==> config.mk <==
export PLATFORM = asap7
export DESIGN_NAME = mux32x32
export DESIGN_NICKNAME = d
export VERILOG_FILES = /design/src/rtl/mux_pkg.sv /design/src/rtl/mux8x32.sv /design/src/rtl/mux32x32.sv
export SDC_FILE = /design/constraint.sdc
export NUM_CORES = 1
export LEC_CHECK = 0
export BUFFER_PORTS_ARGS = -buffer_cell BUFx2_ASAP7_75t_R
export CAP_MARGIN = 30
export CORE_AREA = 0.8 0.8 37.1 37.3
export CORNER = TC
export DETAILED_ROUTE_END_ITERATION = 10
export DIE_AREA = 0 0 37.9 38.1
export PLACE_DENSITY_LB_ADDON = 0.15
export SLEW_MARGIN = 20
export SYNTH_ARGS = -nofsm -noshare
export SYNTH_HDL_FRONTEND = slang
export SYNTH_SLANG_ARGS = --single-unit
export TNS_END_PERCENT = 10
==> constraint.sdc <==
# times in ps, capacitances in fF
create_clock -name clk -period 500 [get_ports clk]
set_input_delay 50 -clock clk [delete_from_list [all_inputs] [get_ports clk]]
set_output_delay 50 -clock clk [all_outputs]
set_load 1 [all_outputs]
==> src/rtl/mux_pkg.sv <==
// Shared widths and word type for the 32:1 word multiplexer.
// Optional parity output is enabled with MUX32X32_PARITY_EN.
package mux_pkg;

   localparam int unsigned MUX_DATA_W    = 32;
   localparam int unsigned MUX_NUM_IN    = 32;
   localparam int unsigned MUX_SEL_W     = $clog2(MUX_NUM_IN);
   localparam int unsigned MUX_GRP_SIZE  = 8;
   localparam int unsigned MUX_GRP_SEL_W = $clog2(MUX_GRP_SIZE);
   localparam int unsigned MUX_NUM_GRP   = MUX_NUM_IN / MUX_GRP_SIZE;

   typedef logic [MUX_DATA_W-1:0] mux_word_t;

   // Even parity bit: set when the word holds an odd number of ones.
   function automatic logic even_parity(input mux_word_t w);
      return ^w;
   endfunction

endpackage

==> src/rtl/mux8x32.sv <==
// 8:1 multiplexer of 32-bit words; one first-level slice of mux32x32.
module mux8x32
   import mux_pkg::*;
(
   input  logic [MUX_GRP_SIZE-1:0][MUX_DATA_W-1:0] i_word,
   input  logic [MUX_GRP_SEL_W-1:0]                i_sel,
   output logic [MUX_DATA_W-1:0]                   o_word_c
);

   // An X/Z select propagates X in simulation through the indexed read.
   assign o_word_c = i_word[i_sel];

endmodule

==> src/rtl/mux32x32.sv <==
// 32:1 word multiplexer with combinational and registered outputs.
// Define MUX32X32_PARITY_EN to add the registered even-parity output par_q.
module mux32x32
   import mux_pkg::*;
(
   input  logic                  clk,
   input  logic                  rst,
   input  logic [MUX_DATA_W-1:0] in0,
   input  logic [MUX_DATA_W-1:0] in1,
   input  logic [MUX_DATA_W-1:0] in2,
   input  logic [MUX_DATA_W-1:0] in3,
   input  logic [MUX_DATA_W-1:0] in4,
   input  logic [MUX_DATA_W-1:0] in5,
   input  logic [MUX_DATA_W-1:0] in6,
   input  logic [MUX_DATA_W-1:0] in7,
   input  logic [MUX_DATA_W-1:0] in8,
   input  logic [MUX_DATA_W-1:0] in9,
   input  logic [MUX_DATA_W-1:0] in10,
   input  logic [MUX_DATA_W-1:0] in11,
   input  logic [MUX_DATA_W-1:0] in12,
   input  logic [MUX_DATA_W-1:0] in13,
   input  logic [MUX_DATA_W-1:0] in14,
   input  logic [MUX_DATA_W-1:0] in15,
   input  logic [MUX_DATA_W-1:0] in16,
   input  logic [MUX_DATA_W-1:0] in17,
   input  logic [MUX_DATA_W-1:0] in18,
   input  logic [MUX_DATA_W-1:0] in19,
   input  logic [MUX_DATA_W-1:0] in20,
   input  logic [MUX_DATA_W-1:0] in21,
   input  logic [MUX_DATA_W-1:0] in22,
   input  logic [MUX_DATA_W-1:0] in23,
   input  logic [MUX_DATA_W-1:0] in24,
   input  logic [MUX_DATA_W-1:0] in25,
   input  logic [MUX_DATA_W-1:0] in26,
   input  logic [MUX_DATA_W-1:0] in27,
   input  logic [MUX_DATA_W-1:0] in28,
   input  logic [MUX_DATA_W-1:0] in29,
   input  logic [MUX_DATA_W-1:0] in30,
   input  logic [MUX_DATA_W-1:0] in31,
   input  logic [MUX_SEL_W-1:0]  sel,
   output logic [MUX_DATA_W-1:0] out,
`ifdef MUX32X32_PARITY_EN
   output logic                  par_q,
`endif
   output logic [MUX_DATA_W-1:0] out_q
);

   logic [MUX_NUM_IN-1:0][MUX_DATA_W-1:0]  w_in;
   logic [MUX_NUM_GRP-1:0][MUX_DATA_W-1:0] w_grp;

   assign w_in[0]  = in0;
   assign w_in[1]  = in1;
   assign w_in[2]  = in2;
   assign w_in[3]  = in3;
   assign w_in[4]  = in4;
   assign w_in[5]  = in5;
   assign w_in[6]  = in6;
   assign w_in[7]  = in7;
   assign w_in[8]  = in8;
   assign w_in[9]  = in9;
   assign w_in[10] = in10;
   assign w_in[11] = in11;
   assign w_in[12] = in12;
   assign w_in[13] = in13;
   assign w_in[14] = in14;
   assign w_in[15] = in15;
   assign w_in[16] = in16;
   assign w_in[17] = in17;
   assign w_in[18] = in18;
   assign w_in[19] = in19;
   assign w_in[20] = in20;
   assign w_in[21] = in21;
   assign w_in[22] = in22;
   assign w_in[23] = in23;
   assign w_in[24] = in24;
   assign w_in[25] = in25;
   assign w_in[26] = in26;
   assign w_in[27] = in27;
   assign w_in[28] = in28;
   assign w_in[29] = in29;
   assign w_in[30] = in30;
   assign w_in[31] = in31;

   // First level: four 8:1 slices on the low select bits.
   for (genvar g = 0; g < MUX_NUM_GRP; g++) begin : g_slice
      mux8x32 u_mux8x32 (
         .i_word   (w_in[g*MUX_GRP_SIZE +: MUX_GRP_SIZE]),
         .i_sel    (sel[MUX_GRP_SEL_W-1:0]),
         .o_word_c (w_grp[g])
      );
   end

   // Second level: 4:1 on the high select bits.
   assign out = w_grp[sel[MUX_SEL_W-1:MUX_GRP_SEL_W]];

   always_ff @(posedge clk or posedge rst) begin
      if (rst) begin
         out_q <= '0;
`ifdef MUX32X32_PARITY_EN
         par_q <= 1'b0;
`endif
      end else begin
         out_q <= out;
`ifdef MUX32X32_PARITY_EN
         par_q <= even_parity(out);
`endif
      end
   end

endmodule

==> metrics.yaml, run 1 <==
cp.buffers_inverters: 4
cts_tree: "done"
drive_gt1_share_pct: 72.6
antennaDiodeCount: 0
ant_nets: 0
synth_area_per_cell_sq_um: 0.102
dr.pass1.iters: 4
synth_top_cells_by_area: "AO21x1, AND2x2, OA22x2, DFFASRHQNx1, BUFx2"
yosysMostFrequentCell: "AO21x1"
core.rowCount: 135
gp_congestion: 0.614
crit_fanout: 95
grt_usage_pct: 10.8
grt_pass1_vias: 21000
grt_overflow_total: 0
area_growth_pct: 46.8
synth_ff_type: "DFFASRHQNx1"
yosys_warnings: 1
dpl.hpwl_microns: 11600
portBuffers: 1094
wl_per_cell_microns: 4.47
io_pins: 1095
via_per_inst: 7.15
wl_microns: 13600
cpMaxStageDelayCell: "AND2x2"
crit_chain: "BUFx8 > BUFx10 > BUFx24 > AND2x2 > AO21x1 > OA22x2 > AO21x1 > AND4x2 > BUFx2"
clkTransAtPathRegs_ps: 19
setup_viol: 0
slew_viol_final: 0
crit_arrival_ps: 419
yosysUniqueCellTypes: 15
ir_drop_v: 0.000875
synth.largest_area_cell: "AO21x1"
htree_levels: 2
cellPowerDensity_nw_per_um2: 2840
regMostFlops: "out_q"
post-route-period-util_pct: 93.7
clockRootBuffer: "BUFx8"
drv_cap: 0
core-area_sq_um: 1320
critPathMostFrequentCell: "AO21x1"
crit_family: "buffers and inverters"
num-fill-cells: 6477
drtIter0Drc: 369
required_ps: 450
wl_m2_microns: 4850
drcViolationCount: 0
clockBufferDepth: 2
clock_sinks: 32
tightestPinTransition_ps: 197
cellLeakagePower_nw: 219
crit_type: "input port to primary output"
vias: 21700
yosysTopAreaCellShare_pct: 32.2
hp-class: "input port to asynchronous set/reset pin"
start_kind: "input port"
async_flop_share_pct: 100
cp_slowest_stage_delay_ps: 51
synth_commonest_cells: "AO21x1, AND2x2, OA22x2"
syn_inst: 1698
wl_m4_microns: 1530
grt_pass1_wl_microns: 17200
die_h_microns: 38.1
outcome: "completed"
post-route-util_pct: 19.3
synth_area_sq_um: 174
synth.ff_latch_count: 32
setup_tns_ps: 0
hold_violations: 0
layout.nets: 3736
cts_setup_buffers: 0
seq_area_frac_synth_pct: 6.97
reg_top3: "out_q (32)"
relSlewSlack_pct: 38.5
ctsResizeCount: 0
clock.fmax_mhz: 2130
rsz0062_at_grt: "no"
start_util_pct: 13.2
hold_buffers: 0
numCtsBuffers: 5
die_width_microns: 37.9
fin_crit_ps: 469
end_kind: "primary output"
dieArea_sq_um: 1440
grt_max_degree: 135
wl_m3_microns: 5940
largest_register_ffs: 32
==> through the flow <==
| step | hold slack (ps) | cells | instance area (sq um) | total power, mW | setup slack [ps] |
|---|---|---|---|---|---|
| 2_1_floorplan | 85.7 | 1729 | 175 | 0.417 | 227 |
| 3_3_place_gp | 105 | 3035 | 254 | 0.653 | 77.2 |
| 3_5_place_dp | 105 | 3035 | 254 | 0.652 | 76.1 |
| 4_1_cts | 35.4 | 3042 | 255 | 0.740 | 73.7 |
| 5_1_grt | 40.1 | 3043 | 255 | 0.765 | 10.6 |
| 6_report | 37.2 | 3043 | 255 | 0.725 | 31.3 |
==> layout by cell type, fill, tap and decap left out, drive strengths merged <==
cell type,n
TIEHI,32
NAND2,4
AO21,640
AND4,32
BUF,1156
AND2,512
OR2,4
OA22,256
DFFASRHQN,32
INV,37
==> worst max path at each step <==
stage / to / startpoint / cells after the start
finish: out[19] / sel[0] / 9
global route: out[18] / sel[0] / 9
CTS: out[18] / sel[0] / 8
detailed placement: out[18] / sel[0] / 8
global placement: out[18] / sel[0] / 8
floorplan: out[10] / sel[0] / 8
==> metal layers <==
layer	GRT usage, %	part of all wire, %	up-vias
M3	20.5	44	1616
M4	5.74	11	677
M2	21.1	36	11400
M1	-	-	8072
M5	5.74	9.5	2
M7	0	0	-
M6	0	0	0
==> final cells by class <==
cell class	instances	area, sq um	area share, %
Clock inverter	1	0.0875	0.0343
Clock buffer	6	1.08	0.423
Tie cell	32	1.40	0.548
Multi-Input combinational cell	1448	143	55.8
Timing Repair Buffer	1150	86.5	33.9
Inverter	36	1.76	0.691
Tap cell	338	9.86	3.86
Sequential cell	32	12.1	4.75
==> cell families (layout without fill, tap and decap cells) <==
group                  after synthesis  in the layout  share of synthesized area (%)
and+or+nand+nor                    552            552                           28.3
AOI/OAI and AO/OA                  896            896                           53.6
DFF                                 32             32                           6.97
buffers and inverters              217           1193                           11.1
other                                1             32                         0.0251
==> power by group <==
group / leakage [nW] / internal [mW] / switching (mW)
sequential: 6.01 / 0.0814 / 0.00429
clock: 1.60 / 0.0435 / 0.0395
combinational: 212 / 0.324 / 0.233
total: 219 / 0.448 / 0.277
(Power assumes the default switching activity.)
==> run 2, diff against run 1 <==
- BUFFER_PORTS_ARGS: -buffer_cell BUFx2_ASAP7_75t_R -> -buffer_cell BUFx4_ASAP7_75t_R
- CELL_PAD_IN_SITES_DETAIL_PLACEMENT: not set -> 1
- CELL_PAD_IN_SITES_GLOBAL_PLACEMENT: not set -> 1
- CORE_AREA: 0.8 0.8 37.1 37.3 -> 0.8 0.8 36.8 37
- DIE_AREA: 0 0 37.9 38.1 -> 0 0 37.6 37.8
==> run 2 against run 1 <==
  * Utilization is 2.7 points higher
  * Die area shrank 1.6%
  * Clock power increased by 6.4%
  * Cell count is 0.30% lower
  * Hold slack improved by 7.7 ps
  * Critical path depth is 1 lower
  * Sequential power about the same
  * Via count fell by 0.31%
  * Global-route usage rose by 0.41 points
  * Wire length is 1.1% higher
  * Sequential cell count unchanged
==> metrics.yaml, run 2 (synthesis gave the netlist of run 1 again) <==
outcome: "completed"
num-fill-cells: 6924
clock_power_share_pct: 10.7
htree_levels: 2
die_width_microns: 37.6
cellPowerDensity_nw_per_um2: 2870
final_common_cell: "BUFx4"
area_growth_pct: 64.7
p_int_mw: 0.546
cellLeakagePower_nw: 275
relSlewSlack_pct: 32.4
wl_m2_microns: 4810
largest_register_ffs: 32
hp-class: "input port to asynchronous set/reset pin"
rsz0062_at_grt: "no"
final_cell_mix: "BUFx4, AO21x1, AND2x2, OA22x2, INVx1"
post-route-util_pct: 22.0
clockBufferDepth: 2
grt_overflow_total: 0
seq_area_sq_um: 12.1
dpl.hpwl_microns: 11800
clock_sinks: 32
setup_viol: 0
drive_gt1_share_pct: 72.5
vias: 21700
slew_viol_final: 0
pwr-share-seq_pct: 10.4
via_per_inst: 7.15
clockRootBuffer: "BUFx8"
cts_setup_buffers: 0
grt_pass1_vias: 22200
die_h_microns: 37.8
layout.nets: 3728
drcViolationCount: 0
setup_tns_ps: 0
hold_buffers: 0
core-area_sq_um: 1300
portBuffers: 1094
ctsResizeCount: 0
numCtsBuffers: 5
multi_input_area_sq_um: 143
tightestPinTransition_ps: 216
gp_congestion: 0.607
post-route-period-util_pct: 93.1
start_kind: "input port"
dieArea_sq_um: 1420
fin_crit_ps: 465
cts_tree: "done"
p_sw_share_pct: 33.5
hold_violations: 0
wl_m4_microns: 1710
antennaDiodeCount: 0
clkTransAtPathRegs_ps: 20
power_switching_mw: 0.275
required_ps: 450
ir_drop_v: 0.000863
regMostFlops: "out_q"
io_pins: 1095
drv_cap: 0
crit_type: "input port to primary output"
crit_fanout: 78
combPwrFrac_pct: 78.8
start_util_pct: 13.4
wl_microns: 13800
crit_arrival_ps: 415
reg_top3: "out_q (32)"
grt_max_degree: 103
wl_m3_microns: 5740
clock.fmax_mhz: 2150
grt_pass1_wl_microns: 17700
wl_per_cell_microns: 4.54
ant_nets: 0
drtIter0Drc: 334
end_kind: "primary output"
grt_usage_pct: 11.2
dr.pass1.iters: 4
core.rowCount: 134
-- run 2: layer usage --
| metal | track usage [%] | part of all wire (%) |
|---|---|---|
| M2 | 21.5 | 35 |
| M3 | 20.4 | 42 |
| M4 | 6.72 | 12 |
| M5 | 7.01 | 11 |
| M6 | 0 | 0.0073 |
| M7 | 0 | 0.0073 |
-- run 2: path summary, 6_finish.rpt --
check                      startpoint             endpoint  slack [ps]  depth (start not counted)
worst max-delay path           sel[0]               out[0]          35                          8
worst min-delay path              rst  out_q[30]$_DFF_PP0_          45                          2
max in group asynchronous         rst   out_q[0]$_DFF_PP0_         402                          2
min in group clk               sel[4]   out_q[3]$_DFF_PP0_          73                          4
-- run 2: through the flow --
step	hold WS [ps]	cell area, sq um	power (mW)	cells	setup WS [ps]
6_report	45.0	287	0.821	3034	34.7
5_1_grt	40.5	287	0.860	3034	15.4
4_1_cts	38.2	287	0.835	3034	54.1
3_5_place_dp	107	285	0.742	3026	54.9
3_3_place_gp	107	285	0.743	3026	53.3
2_1_floorplan	85.7	175	0.417	1729	227
-- run 2: layout make-up --
cell class                      count  share of cell area (%)
Tap cell                          336                    3.42
Multi-Input combinational cell   1448                    49.7
Timing Repair Buffer             1142                    41.0
Sequential cell                    32                    4.23
Inverter                           36                   0.616
Clock inverter                      1                  0.0254
Tie cell                           32                   0.489
Clock buffer                        7                   0.427
-- run 2: critical path, cell delays in order --
cell    delay, ps
BUFx10         30
INVx13         37
BUFx10         42
AO21x1         36
OA22x2         23
AO21x1         31
AND4x2         46
BUFx4          28
-- run 2: power by group through the flow --
stage | Clock, mW | Sequential [mW] | Combinational, mW
4_1_cts | 0.0921 | 0.0858 | 0.658
3_3_place_gp | 0 | 0.0874 | 0.655
3_5_place_dp | 0 | 0.0875 | 0.655
5_1_grt | 0.0952 | 0.0861 | 0.679
6_report | 0.0882 | 0.0856 | 0.647
2_1_floorplan | 0 | 0.0860 | 0.331
==> run 3, diff against run 2 <==
- PLACE_DENSITY_LB_ADDON: 0.15 -> 0.1
==> run 3 against run 2 <==
  * Clock-buffer cell count unchanged
  * Global-route usage rose by 0.23 points
  * Hold slack got worse by 21 ps
  * Combinational power is 0.6% higher
  * Clock power decreased by 5.6%
  * Design area grew 0.22%
  * Non-clock buffer count up 1
  * First-iteration DRC count up 6.6%
  * Critical path type unchanged
  * Largest cell class unchanged
  * Largest power group unchanged
  * Highest routed layer unchanged
==> metrics.yaml, run 3 (synthesis gave the netlist of run 1 again) <==
cellPowerDensity_nw_per_um2: 2850
setup_tns_ps: 0
drtIter0Drc: 356
gp_congestion: 0.593
dpl.hpwl_microns: 12000
largest_register_ffs: 32
wl_m4_microns: 1740
dpl_cell_area_sq_um: 285
slew_viol_final: 0
wl_m3_microns: 5750
cp_slowest_stage_delay_ps: 46
hold_violations: 0
antennaDiodeCount: 0
die_width_microns: 37.6
cp.buffers_inverters: 4
wl_per_cell_microns: 4.65
start_util_pct: 13.4
grt_overflow_total: 0
crit_arrival_ps: 413
rsz0062_at_grt: "no"
fin_crit_ps: 463
design_area_sq_um: 287
die_h_microns: 37.8
clock.fmax_mhz: 2160
grt_max_degree: 105
clock_sinks: 32
crit_chain: "BUFx10 > CKINVDCx16 > BUFx10 > AO21x1 > OA22x2 > AO21x1 > AND4x2 > BUFx4"
seq_area_sq_um: 12.1
ant_nets: 0
drcViolationCount: 0
layout.nets: 3729
wl_microns: 14100
hp-class: "input port to asynchronous set/reset pin"
crit_type: "input port to primary output"
cellLeakagePower_nw: 276
setup_viol: 0
outcome: "completed"
via_per_inst: 7.23
multi_input_area_sq_um: 143
start_kind: "input port"
grt_pass1_vias: 21900
final_common_cell: "BUFx4"
ir_drop_v: 0.00109
regMostFlops: "out_q"
wl_m2_microns: 4890
grt_pass1_wl_microns: 17900
crit_fanout: 86
vias: 21900
area_growth_pct: 65.0
end_kind: "primary output"
clkTransAtPathRegs_ps: 17
final_cell_mix: "BUFx4, AO21x1, AND2x2, OA22x2, INVx1"
drv_cap: 0
dr.pass1.iters: 4
power_mw: 0.819
crit_family: "buffers and inverters"
tightestPinTransition_ps: 246
reg_top3: "out_q (32)"
clockBufferDepth: 2
io_pins: 1095
required_ps: 450
cts_setup_buffers: 0
cpMaxStageDelayCell: "AO21x1"
num-fill-cells: 6896
portBuffers: 1094
relSlewSlack_pct: 23.0
grt_usage_pct: 11.4
cts_tree: "done"
post-route-period-util_pct: 92.6
core.rowCount: 134
dieArea_sq_um: 1420
drive_gt1_share_pct: 72.5
numCtsBuffers: 5
top_layer: "M7"
clockRootBuffer: "BUFx8"
htree_levels: 2
core-area_sq_um: 1300
==> run 3: changes by cell type in the layout (fill, tap and decap cells not counted), sizes merged <==
| cell | previous run | this run |
|---|---|---|
| CKINVDC | 0 | 1 |
| BUF | 1149 | 1150 |
| INV | 37 | 35 |
==> run 3: metrics by stage <==
step / cells / hold WS [ps] / worst slack (ps) / utilization, %
floorplan: 1729 / 85.7 / 227 / -
global placement: 3025 / 111 / 54.7 / 21.9
detailed placement: 3025 / 110 / 56.5 / 21.9
CTS: 3032 / 45.4 / 54.5 / 22.0
global route: 3034 / 18.7 / 9.34 / 22.1
finish: 3034 / 23.5 / 37.2 / 22.1
==> run 3: final cells by class <==
class                      count  share of cell area (%)
clock buffer                   7                   0.427
inverter                      36                   0.691
multi-input combinational   1448                    49.6
sequential                    32                    4.22
tap                          336                    3.41
tie                           32                   0.487
timing repair buffer        1143                    41.1
==> run 3: tightest hold or removal path: cells and delay by family <==
| family | cells | cell delay (ps) |
|---|---|---|
| buf+inv | 3 | 53 |
==> run 3: timing repair <==
action	in CTS	in global routing
resized for setup	0	1
endpoints found under the setup margin	0	6
hold buffers	0	0
==> run 3: worst max path at each step <==
stage	slack, ps	end	startpoint	cells past startpoint
after floorplan	227	out[10]	sel[0]	8
after global placement	55	out[7]	sel[0]	8
after detailed placement	57	out[7]	sel[0]	8
after CTS	54	out[7]	sel[0]	8
after global routing	9	out[7]	sel[0]	8
final	37	out[15]	sel[0]	8
==> run 3: routing by layer <==
layer  up-vias  track usage (%)
M3        1668             20.4
M2       11500             21.7
M6          24                0
M4         702             6.75
M5          24             8.04
M1        8058                -
M7           -                0
==> run 3: power by group <==
group / switching (mW) / internal (mW)
combinational: 0.232 / 0.418
sequential: 0.00390 / 0.0814
clock: 0.0359 / 0.0474
